`src/rtl/sudoku_grid_loader.sv`:
```
// sudoku_grid_loader: assembles one framed 81-cell Sudoku puzzle from the UART byte stream.
// Build macro GRID_CHECKSUM_EN adds a trailing XOR checksum byte after the last cell.
module sudoku_grid_loader #(
    parameter int          N_CELLS        = 81,
    parameter logic [7:0]  SYNC_BYTE      = 8'h53,
    parameter logic [19:0] TIMEOUT_CYCLES = 20'd1000000
) (
    input  logic                 uart_sampling_clock,
    input  logic                 rst,
    input  logic                 byte_ready,
    input  logic [7:0]           uart_byte,
    input  logic                 grid_ack,
    output logic [4*N_CELLS-1:0] grid,
    output logic                 grid_valid,
    output logic                 loading,
    output logic                 error,
    output logic [1:0]           err_code,
    output logic                 overrun
);

    localparam int               IDX_W       = $clog2(N_CELLS);
    localparam logic [IDX_W-1:0] LAST_CELL   = IDX_W'(N_CELLS - 1);
    localparam logic [19:0]      TIMER_LAST  = TIMEOUT_CYCLES - 20'd1;
    localparam logic [1:0]       ERR_NONE    = 2'b00;
    localparam logic [1:0]       ERR_CHAR    = 2'b01;
    localparam logic [1:0]       ERR_TIMEOUT = 2'b10;

`ifdef GRID_CHECKSUM_EN
    localparam logic [1:0]       ERR_CSUM    = 2'b11;

    typedef enum logic [1:0] {
        S_IDLE = 2'd0,
        S_LOAD = 2'd1,
        S_DONE = 2'd2,
        S_CHK  = 2'd3
    } state_t;
`else
    typedef enum logic [1:0] {
        S_IDLE = 2'd0,
        S_LOAD = 2'd1,
        S_DONE = 2'd2
    } state_t;
`endif

    function automatic logic is_digit(input logic [7:0] b);
        return (b >= 8'h30) && (b <= 8'h39);
    endfunction

    state_t           state_r;
    logic             ready_q_r;
    logic [IDX_W-1:0] cell_idx_r;
    logic [19:0]      timer_r;
    logic             strobe_s;
    logic             digit_s;
    logic             timeout_s;
`ifdef GRID_CHECKSUM_EN
    logic [7:0]       xor_r;
`endif

    assign strobe_s  = byte_ready & ~ready_q_r;
    assign digit_s   = is_digit(uart_byte);
    assign timeout_s = (timer_r == TIMER_LAST);

    // Frame FSM; every output is a register written only here.
    always_ff @(posedge uart_sampling_clock) begin
        if (rst) begin
            state_r    <= S_IDLE;
            ready_q_r  <= 1'b0;
            cell_idx_r <= '0;
            timer_r    <= 20'd0;
            grid       <= '0;
            grid_valid <= 1'b0;
            loading    <= 1'b0;
            error      <= 1'b0;
            err_code   <= ERR_NONE;
            overrun    <= 1'b0;
`ifdef GRID_CHECKSUM_EN
            xor_r      <= 8'h00;
`endif
        end else begin
            ready_q_r <= byte_ready;
            error     <= 1'b0;
            case (state_r)
                S_IDLE: begin
                    if (strobe_s && (uart_byte == SYNC_BYTE)) begin
                        state_r    <= S_LOAD;
                        loading    <= 1'b1;
                        cell_idx_r <= '0;
                        timer_r    <= 20'd0;
`ifdef GRID_CHECKSUM_EN
                        xor_r      <= 8'h00;
`endif
                    end
                end
                S_LOAD: begin
                    if (strobe_s) begin
                        if (digit_s) begin
                            // ASCII '0'..'9' carry the cell value in their low nibble.
                            grid[{cell_idx_r, 2'b00} +: 4] <= uart_byte[3:0];
                            timer_r <= 20'd0;
`ifdef GRID_CHECKSUM_EN
                            xor_r   <= xor_r ^ uart_byte;
`endif
                            if (cell_idx_r == LAST_CELL) begin
`ifdef GRID_CHECKSUM_EN
                                state_r    <= S_CHK;
`else
                                state_r    <= S_DONE;
                                grid_valid <= 1'b1;
                                loading    <= 1'b0;
`endif
                            end else begin
                                cell_idx_r <= cell_idx_r + IDX_W'(1);
                            end
                        end else begin
                            state_r  <= S_IDLE;
                            loading  <= 1'b0;
                            error    <= 1'b1;
                            err_code <= ERR_CHAR;
                        end
                    end else if (timeout_s) begin
                        state_r  <= S_IDLE;
                        loading  <= 1'b0;
                        error    <= 1'b1;
                        err_code <= ERR_TIMEOUT;
                    end else begin
                        timer_r <= timer_r + 20'd1;
                    end
                end
`ifdef GRID_CHECKSUM_EN
                S_CHK: begin
                    if (strobe_s) begin
                        loading <= 1'b0;
                        if (uart_byte == xor_r) begin
                            state_r    <= S_DONE;
                            grid_valid <= 1'b1;
                        end else begin
                            state_r  <= S_IDLE;
                            error    <= 1'b1;
                            err_code <= ERR_CSUM;
                        end
                    end else if (timeout_s) begin
                        state_r  <= S_IDLE;
                        loading  <= 1'b0;
                        error    <= 1'b1;
                        err_code <= ERR_TIMEOUT;
                    end else begin
                        timer_r <= timer_r + 20'd1;
                    end
                end
`endif
                S_DONE: begin
                    // The grid is frozen here; any byte that arrives is lost.
                    if (strobe_s) begin
                        overrun <= 1'b1;
                    end
                    if (grid_ack) begin
                        state_r    <= S_IDLE;
                        grid_valid <= 1'b0;
                    end
                end
                default: begin
                    state_r    <= S_IDLE;
                    grid_valid <= 1'b0;
                    loading    <= 1'b0;
                end
            endcase
        end
    end

endmodule
```
`config.mk`:
```
export PLATFORM = asap7
export DESIGN_NAME = sudoku_grid_loader
export DESIGN_NICKNAME = d
export VERILOG_FILES = /design/src/rtl/sudoku_grid_loader.sv
export SDC_FILE = /design/constraint.sdc
export NUM_CORES = 1
export LEC_CHECK = 0
export BUFFER_PORTS_ARGS = -buffer_cell BUFx2_ASAP7_75t_R
export CORE_UTILIZATION = 50
export CORNER = BC
export DETAILED_ROUTE_END_ITERATION = 6
export PLACE_DENSITY_LB_ADDON = 0.12
export SLEW_MARGIN = 30
export SYNTH_ARGS = -nofsm -noshare
export SYNTH_HDL_FRONTEND = slang
export SYNTH_SLANG_ARGS = --single-unit
```
`constraint.sdc`:
```
# times in ps, capacitances in fF
create_clock -name uart_sampling_clock -period 300 [get_ports uart_sampling_clock]
set_input_delay 15 -clock uart_sampling_clock [delete_from_list [all_inputs] [get_ports uart_sampling_clock]]
set_output_delay 15 -clock uart_sampling_clock [all_outputs]
set_load 1 [all_outputs]
```
==> impl_results.md, run 1 <==
- CTS sink count: 360
- Clock-pin slew on the worst setup and hold paths: around 16 ps
- Grt ovf: 0
- Synth area leaders: DFFHQNx1 42%, NOR3x1 10%, AO21x1 8.6%, INVx1 6.7%, AND3x1 3.9%
- Critical path data arrival time: 350 ps
- Die width: approximately 24 um
- Post-DRT Antenna Nets: 0
- Initial DRC count: around 370
- Root buffer cell: BUFx8
- Worst r2r src: cell_idx_r[2]$_SDFFE_PP0P_
- Drt wl/cell: ~2.8 um
- Worst setup path end: grid[86]$_SDFFE_PP0P_
- Fmax: 3.479 GHz
- Power per cell area: 11820 nW/um2
- First-pass GRT wire length: between 9000 and 10000 um
- Die area: 587.5 um2
- Critical Path Fanout Max: 15
- Cts bufs inserted: 19
- Period utilization: between 90% and 100%
- Unrepaired setup endpoints after global routing: no
- Max-cap violation count: 0
- Clock Path Buffers: 3
- R2R cell count: 7
- TritonRoute pass-1 iters: 4
- Unique masters post-synth: 38
- Setup violations, final: 0
- N_diodes: 0
- Fin cells: roughly 2400
- Final worst path period need: 287.4 ps
- Worst slew pin tran: 250.0 ps
- CTS tree: built
- Final worst slack: around 13 ps
- Largest net degree at the start of global routing: 67
- Row count: 82
- Share of the synthesized area in the top cell type: 42.45%
- Clk Latency, worst-skew pair: 70 ps
- Startpoint types: flip-flop
- Mapped Nets: 1961
- Reg-to-reg slack, setup: 13 ps
- Seq/Total Area, Yosys: 42.45%
- Gr usage total: a little over an eighth
- Synth Instances: 1949
- Post-route setup TNS: 0 ps
- Synth Cell Area: 247.3 um2
- Final WL: 6621 um
- Req. time, crit path: 363 ps
- Layout area overhead: 12.09%
- Via count: 18540
- Final Hold Slack: 2.101 ps
- Routability cong.: 0.5902
- Post-route DRC: 0
- Avg Inst Size Synth: 0.1269 um2
- Count of final max-slew check failures: 0
- #FFs+latches synth: 360
- Crit. End Element: flip-flop
- Post-placement cell count: 2331
- Cell accounting for the most synthesized area: DFFHQNx1
- CORE AREA: between 400 and 500 um2
- Number of I/O port buffers: around 340
- Synth async-reset ratio: 0%
- Clock skew: 6.877 ps
- Number of global-route vias before repair: around 16000
- Final Hold Violating Endpoints: 0
- Top_reg_cell synth: DFFHQNx1
- Synthesis warning total: 1
- H-tree levels: 1
- CTS resizes: 0
- Critical Path Source: cell_idx_r[2]$_SDFFE_PP0P_
- Via/cell ratio: approximately 7.8
- Relative slew slack: 21.89%
- Initial cell density of the core: a little over 50%
- Worst min path class: in2reg
- Crit Path Category: reg2reg
- Pre-CTS WS: 16.88 ps
- Maximum vdd drop: 0.005907 V
- Pleak: between 0.15 and 0.2 uW
- Status: complete, no violations
- I/O Pins: approximately 340
- Worst Hold Depth: 4
- DIE HEIGHT: about 24 um
- HPWL reported at the end of detailed placement: approximately 4800 um
- Nets: 2220
- Layout cell share with drive strength beyond 1: a little under 30%
- R2R Path End: grid[86]$_SDFFE_PP0P_
-- worst min path at each step --
stage	start	end	slack, ps
finish	uart_byte[7]	grid[323]$_SDFFE_PP0P_	2
global route	uart_byte[3]	grid[3]$_SDFFE_PP0P_	2
CTS	rst	cell_idx_r[3]$_SDFFE_PP0P_	0.04
detailed placement	byte_ready	ready_q_r$_SDFF_PP0_	35
global placement	byte_ready	ready_q_r$_SDFF_PP0_	35
floorplan	byte_ready	ready_q_r$_SDFF_PP0_	18
-- synth_stat cells (all sizes together), types with 6 or more instances --
library cell / n
INV: 379
DFFHQN: 360
AO21: 244
BUF: 174
NOR3: 161
AND3: 111
OA21: 89
NOR2: 54
OR3: 47
NAND2: 41
AND4: 40
OAI21: 40
AO32: 39
AND2: 35
OA211: 33
OR2: 23
AOI21: 18
OR4: 16
OR5: 14
AND5: 7
AOI211: 6
-- stage by stage --
| step | area [um2] | util [%] | total power (uW) |
|---|---|---|---|
| finish | 277.2 | 56.42 | 3276 |
| detailed placement | 267.6 | 54.46 | 1951 |
| global route | 277.2 | 56.42 | 3328 |
| CTS | 277.2 | 56.42 | 3280 |
| global placement | 267.6 | 54.46 | 1951 |
| floorplan | 247.3 | - | 1940 |
-- worst max-delay path, stage by stage, from the launching register on --
cell and delay (ps):
DFFHQNx1 42, BUFx3 26, AND3x1 34, XNOR2x2 27
AND4x1 56, AND3x1 46, NOR3x1 21, AO21x1 20
-- layout make-up --
type	count	area, um2
Multi-Input combinational cell	1036	111.4
Sequential cell	360	105.0
Fill cell	2647	214.2
Clock buffer	28	7.582
Inverter	379	16.61
Clock inverter	6	0.5540
Tap cell	164	4.782
Timing Repair Buffer	412	31.35
-- per-layer routing --
layer	routed length (um)	GRT usage, %	up-vias
M7	0	0	-
M6	0	0	0
M5	221	2.647	0
M4	634	3.334	234
M3	3175	26.44	1239
M2	2589	31.14	10140
M1	-	-	6928
-- kinds of logic after synthesis --
kind of cell / Yosys count / synth area share [%]
xor+xnor: 5 / 0.3301
flops: 360 / 42.45
simple gates: 554 / 25.19
compound gates: 477 / 19.51
buf+inv: 553 / 12.52
-- report_power, final --
group / switching [uW] / internal (uW)
registers: 0.261 / 1800
logic: 70.2 / 17.5
clock network: 662 / 722
total: 732 / 2540
-- cells in the final DEF (no fill, tap or decap), types with 2 or more instances in the layout --
master,count
INVx3,5
BUFx8,4
OR4x2,2
NAND3x1,5
OA21x2,89
NAND2x1,41
AO21x1,243
INVx1,378
AOI221x1,3
AOI21x1,18
NOR3x1,161
XNOR2x2,4
AO31x2,2
BUFx4f,5
BUFx2,360
AND2x2,35
OR3x1,45
BUFx12,2
AND4x1,40
AND5x1,6
AOI211x1,6
BUFx6f,8
BUFx3,43
BUFx24,2
OR5x1,13
BUFx16f,16
OR4x1,14
NOR2x1,54
AND3x1,111
OAI21x1,40
OA211x2,33
OR3x4,2
DFFHQNx1,360
AO32x1,39
OR2x2,23
-- registers in the layout (all words and copies together) (netlist names) --
register / flops
grid: 324
timer_r: 20
cell_idx_r: 7
err_code: 2
state_r: 2
error: 1
grid_valid: 1
loading: 1
overrun: 1
ready_q_r: 1
-- what timing repair did --
item | CTS | global route
setup buffers | 0 | 0
hold endpoints to repair | 65 | 0
hold buffers | 20 | 0
No activity file was read; power rests on OpenSTA's default activity.
==> inputs of run 2 (changes only) <==
==> constraint.sdc (replaced) <==
# times in ps, capacitances in fF
create_clock -name uart_sampling_clock -period 300 [get_ports uart_sampling_clock]
set_input_delay 90 -clock uart_sampling_clock [delete_from_list [all_inputs] [get_ports uart_sampling_clock]]
set_output_delay 90 -clock uart_sampling_clock [all_outputs]
set_load 1 [all_outputs]
==> impl_results.md, run 2 (synthesis results as in run 1) <==
- Post-DRT Antenna Nets: 0
- Hold Startpoint: rst
- Critical Path Fanout Max: 24
- Crit Path Category: reg2reg
- Count of final max-slew check failures: 0
- Fin cells: 2417
- Post-route DRC: 0
- Most frequent cells in the layout: 378 x INVx1, 360 x DFFHQNx1, 344 x BUFx2, 243 x AO21x1, 161 x NOR3x1
- Power consumption: 3198 uW
- M4 Usage GRT: 3.440%
- Setup violations, final: 0
- Cts bufs inserted: 19
- TritonRoute pass-1 iters: 4
- Layout cell share with drive strength beyond 1: 29.96%
- # fillers: between 2000 and 3000
- Drt wl/cell: around 2.7 um
- Max FFs per register: 324
- Number of I/O port buffers: 341
- Largest Register: grid
- Pre-CTS WS: -1.820 ps
- Startpoint types: flip-flop
- Final worst slack: 17.39 ps
- Clk Latency, worst-skew pair: 72 ps
- Number of global-route vias before repair: 16660
- CTS tree: built
- Final WL: approximately 6500 um
- H-tree levels: 1
- M2 usage in global routing: between 30 and 40%
- Die area: 587.5 um2
- HPWL reported at the end of detailed placement: 4830 um
- Clock skew: 8.922 ps
- Worst slew pin tran: 184.2 ps
- Initial cell density of the core: 50.33%
- Power per cell area: 11320 nW/um2
- Crit. End Element: flip-flop
- Grt ovf: 0
- Period utilization: 94.20%
- Worst min path class: in2reg
- Hold-fix buffers at CTS: 0
- Via count: 18520
- Post-placement cell count: between 2000 and 2500
- Global Route M3 Usage: a little over a quarter
- Clock-pin slew on the worst setup and hold paths: 23 ps
- Fmax: 3.538 GHz
- First-pass GRT wire length: 9584 um
- Maximum vdd drop: about 0.0048 V
- Routability cong.: between 0.5 and 0.6
- Status: complete, no violations
- Unrepaired setup endpoints after global routing: no
- Max-cap violation count: 0
- CORE AREA: 491.4 um2
- Pleak: 0.1898 uW
- Commonest non-fill, non-tap cell in the layout: INVx1
- Final Hold Violating Endpoints: 0
- GRT busiest layer: M2
- Root buffer cell: BUFx8
- Relative slew slack: a little over two fifths
- Final worst path period need: 282.6 ps
- Nets: 2253
- Via/cell ratio: 7.660
- N_diodes: 0
- Placed cell areas: between 200 and 300 um2
- Top Registers: grid: 324 flops, timer_r: 20 flops, cell_idx_r: 7 flops
- Initial DRC count: about 450
- Row count: 82
- I/O Pins: 342
- Largest net degree at the start of global routing: 93
- Gr usage total: 12.92%
- Post-CTS setup buffer count: 0
- Final instance area: 282.4 um2
- Layout area overhead: 14.20%
- CTS resizes: 0
- Clock Path Buffers: 3
- DIE HEIGHT: 24.24 um
- Critical path data arrival time: 346 ps
- Worst r2r src: cell_idx_r[1]$_SDFFE_PP0P_
- Die width: 24.24 um
- Req. time, crit path: 364 ps
- Critical Path Source: cell_idx_r[1]$_SDFFE_PP0P_
- CTS sink count: 360
==> run 2: layout make-up <==
type                    count  area (um2)  area share (%)
well taps                 164       4.782           1.693
clock buffers              30       7.115           2.519
multi-input cells        1036       111.4           39.43
flip-flops and latches    360       105.0           37.17
repair buffers            445       37.27           13.19
clock inverters             3      0.3208          0.1136
inverters                 379       16.61           5.880
==> run 2: path summary, 6_finish.rpt <==
kind / endpoint / slack [ps] / cells past startpoint
worst max-delay path: grid[139]$_SDFFE_PP0P_ / 17 / 7
worst max register to register: grid[139]$_SDFFE_PP0P_ / 17 / 7
worst min register to register: grid[323]$_SDFFE_PP0P_ / 41 / 1
worst min-delay path: timer_r[18]$_SDFFE_PP0P_ / 32 / 2
==> run 2: where the power goes <==
| part | internal (uW) | total [uW] | switching (uW) |
|---|---|---|---|
| registers | 1810 | 1810 | 0.266 |
| logic | 20.1 | 89.2 | 68.9 |
| clock network | 659 | 1300 | 645 |
| total | 2480 | 3200 | 714 |
==> run 2: metal layers <==
layer	vias up	wire (um)
M2	10030	2492
M4	222	688
M7	-	1
M1	6992	-
M5	2	180
M6	2	0
M3	1269	3163
==> run 2: stage by stage <==
| step | hold slack (ps) | TNS (ps) | utilization [%] |
|---|---|---|---|
| 5_1_grt | 29.76 | 0 | 57.48 |
| 3_3_place_gp | 40.68 | 0 | 55.88 |
| 4_1_cts | 34.73 | 0 | 57.39 |
| 2_1_floorplan | 39.08 | 0 | - |
| 6_report | 32.13 | 0 | 57.48 |
| 3_5_place_dp | 41.41 | -10.71 | 55.88 |
==> run 2: worst max-delay path, stage by stage (launching register included) <==
cell,delay [ps]
DFFHQNx1,41
BUFx3,26
AND3x1,38
XNOR2x2,29
AND2x2,41
AND4x1,51
NOR3x1,22
AO21x1,19
==> inputs of run 3 (changes only) <==
ABC_AREA = 1   (was unset)
clock period = 320 ps   (was 300 ps; I/O delays follow)
==> impl_results.md, run 3 <==
- Status: complete, no violations
- Req. time, crit path: 378 ps
- Synthesis warning total: 1
- Synth area leaders: DFFHQNx1 36%, NOR2x1 11%, OAI21x1 10%, NAND2x1 9.0%, AOI21x1 8.9%
- CP peak stage delay: 41 ps
- I/O Pins: 342
- Avg Inst Size Synth: 0.1198 um2
- Maximum vdd drop: 0.004758 V
- Crit Path Category: reg2reg
- Root buffer cell: BUFx8
- Mapped Nets: 2421
- Row count: 88
- Nets: 2753
- Synth async-reset ratio: 0%
- Die width: approximately 26 um
- Layout cell share with drive strength beyond 1: 23.14%
- CORE AREA: 569.7 um2
- Critical path data arrival time: 364 ps
- Period utilization: 95.70%
- Synth Instances: about 2400
- Power per cell area: 9787 nW/um2
- Clock share of power: 42.6%
- HPWL reported at the end of detailed placement: a little under 6000 um
- Number of global-route vias before repair: 19250
- Pleak: 0.2091 uW
- Relative slew slack: 60.70%
- H-tree levels: 1
- Count of final max-slew check failures: 0
- Gr usage total: 13.22%
- Final WL: 7629 um
- Worst slew pin tran: 125.8 ps
- Most frequent cells in the layout: 419 x INVx1, 376 x NOR2x1, 360 x DFFHQNx1, 343 x BUFx2, 298 x NAND2x1
- Cell accounting for the most synthesized area: DFFHQNx1
- Most common cell in the netlist: INVx1
- TritonRoute pass-1 iters: 4
- N_diodes: 0
- Max-cap violation count: 0
- Startpoint types: flip-flop
- Crit. End Element: flip-flop
- Post-route DRC: 0
- Final Hold Violating Endpoints: 0
- Post-route setup TNS: 0 ps
- DIE HEIGHT: between 20 and 30 um
- Critical Path Fanout Max: 13
- Flop pwr share: a little over half
- Final worst path period need: just over 300 ps
- Combinational Power Share: 4.5%
- Drt wl/cell: 2.605 um
- Net Sw Frac: 22.66%
- Largest net degree at the start of global routing: 40
- #FFs+latches synth: 360
- Die area: 677.3 um2
- Switch Pwr: between 700 and 800 uW
- Final worst slack: 13.76 ps
- Unrepaired setup endpoints after global routing: no
- Unique masters post-synth: 33
- Max FFs per register: 324
- Routability cong.: between 0.5 and 0.6
- Power consumption: around 3200 uW
- Via count: 21220
- Commonest non-fill, non-tap cell in the layout: INVx1
- Via/cell ratio: about 7.2
- Top_reg_cell synth: DFFHQNx1
- Initial DRC count: roughly 330
- Clock skew: 7.122 ps
- Grt ovf: 0
- Post-synth top cells: 420 x INVx1, 378 x NOR2x1, 360 x DFFHQNx1
- Cts bufs inserted: 20
- Initial cell density of the core: 50.66%
- Fmax: between 3 and 4 GHz
- CP cell instances: INVx2 -> NOR3x2 -> NAND2x1 -> NAND2x2 -> NOR2x2 -> BUFx6f -> NAND3x1 -> AND2x2 -> NOR2x1
- Pre-CTS WS: 2.372 ps
- Layout area overhead: 13.50%
- CTS tree: built
- Clock Path Buffers: 3
- Worst min path class: reg2reg
- Clk Latency, worst-skew pair: 71 ps
- Number of I/O port buffers: 341
- Synth Cell Area: 288.6 um2
- Share of the synthesized area in the top cell type: 36.37%
- Clock-pin slew on the worst setup and hold paths: 15 ps
- CTS sink count: between 300 and 400
- Setup violations, final: 0
- Top Registers: grid: 324 flops, timer_r: 20 flops, cell_idx_r: 7 flops
- Post-DRT Antenna Nets: 0
- Final Hold Slack: 36.33 ps
- Core Util, Final: 57.50%
- Crit-path slowest cell: DFFHQNx1
- Int Pwr: 2479 uW
- Largest Register: grid
- First-pass GRT wire length: 11180 um
- Seq/Total Area, Yosys: 36.37%
## run 3: changes by cell type in the layout (fill, tap and decap cells not counted), sizes merged, moves of 85 or more
| cell | before | now |
|---|---|---|
| AOI21 | 18 | 221 |
| OAI21 | 40 | 252 |
| AND3 | 111 | 26 |
| NOR2 | 54 | 385 |
| NAND2 | 41 | 305 |
| NOR3 | 161 | 5 |
| AO21 | 244 | 46 |
## run 3: layer usage
metal | up-vias | global-route usage [%] | routed length, um
M1 | 8100 | - | -
M2 | 11590 | 31.03 | 2930
M3 | 1280 | 27.25 | 3677
M4 | 248 | 3.728 | 807
M5 | 0 | 2.155 | 214
M6 | 0 | 0 | 0
M7 | - | 0 | 0
## run 3: path summary, 6_finish.rpt
kind	start	end	slack, ps	cells past startpoint
min reg2reg	grid[260]$_SDFFE_PP0P_	grid[260]$_SDFFE_PP0P_	36	1
max reg2reg	cell_idx_r[3]$_SDFFE_PP0P_	grid[46]$_SDFFE_PP0P_	14	9
max	cell_idx_r[3]$_SDFFE_PP0P_	grid[46]$_SDFFE_PP0P_	14	9
min	grid[260]$_SDFFE_PP0P_	grid[260]$_SDFFE_PP0P_	36	1
## run 3: power groups by stage
| stage | clock network (uW) | registers, uW | logic [uW] |
|---|---|---|---|
| finish | 1370 | 1700 | 143 |
| global route | 1420 | 1700 | 148 |
| CTS | 1370 | 1700 | 142 |
| detailed placement | 0 | 1760 | 142 |
| global placement | 0 | 1760 | 141 |
| floorplan | 0 | 1760 | 114 |
## run 3: repair_timing
action,CTS,global route
hold buffers,0,0
setup buffers,0,0
gates resized for setup,0,1
setup endpoints to repair,0,1
## run 3: stage by stage
stage / instances / instance area (um2)
6_report: 2929 / 327.6
2_1_floorplan: 2409 / 288.6
3_3_place_gp: 2895 / 318.9
5_1_grt: 2929 / 327.6
3_5_place_dp: 2895 / 318.9
4_1_cts: 2929 / 327.5
## run 3: worst max-delay path, delay by kind of cell (launching register included)
| family | cells | cell delay (ps) |
|---|---|---|
| and+or+nand+nor | 7 | 186 |
| DFF | 1 | 41 |
| buffers and inverters | 2 | 56 |
## run 3: kinds of logic after synthesis
family                    after synthesis  share of synthesized area [%]
and+or+nand+nor                       952                          32.01
DFF                                   360                          36.37
buffers and inverters                 549                          9.871
AOI/OAI and AO/OA                     541                          21.36
xor gates and xnor gates                7                         0.3890
## run 3: area by class of cell
type,count,area (um2)
Fill cell,3093,242.1
Multi-Input combinational cell,1500,155.5
Sequential cell,360,105.0
Timing Repair Buffer,432,34.53
Inverter,427,18.84
Clock buffer,34,8.588
Tap cell,176,5.132
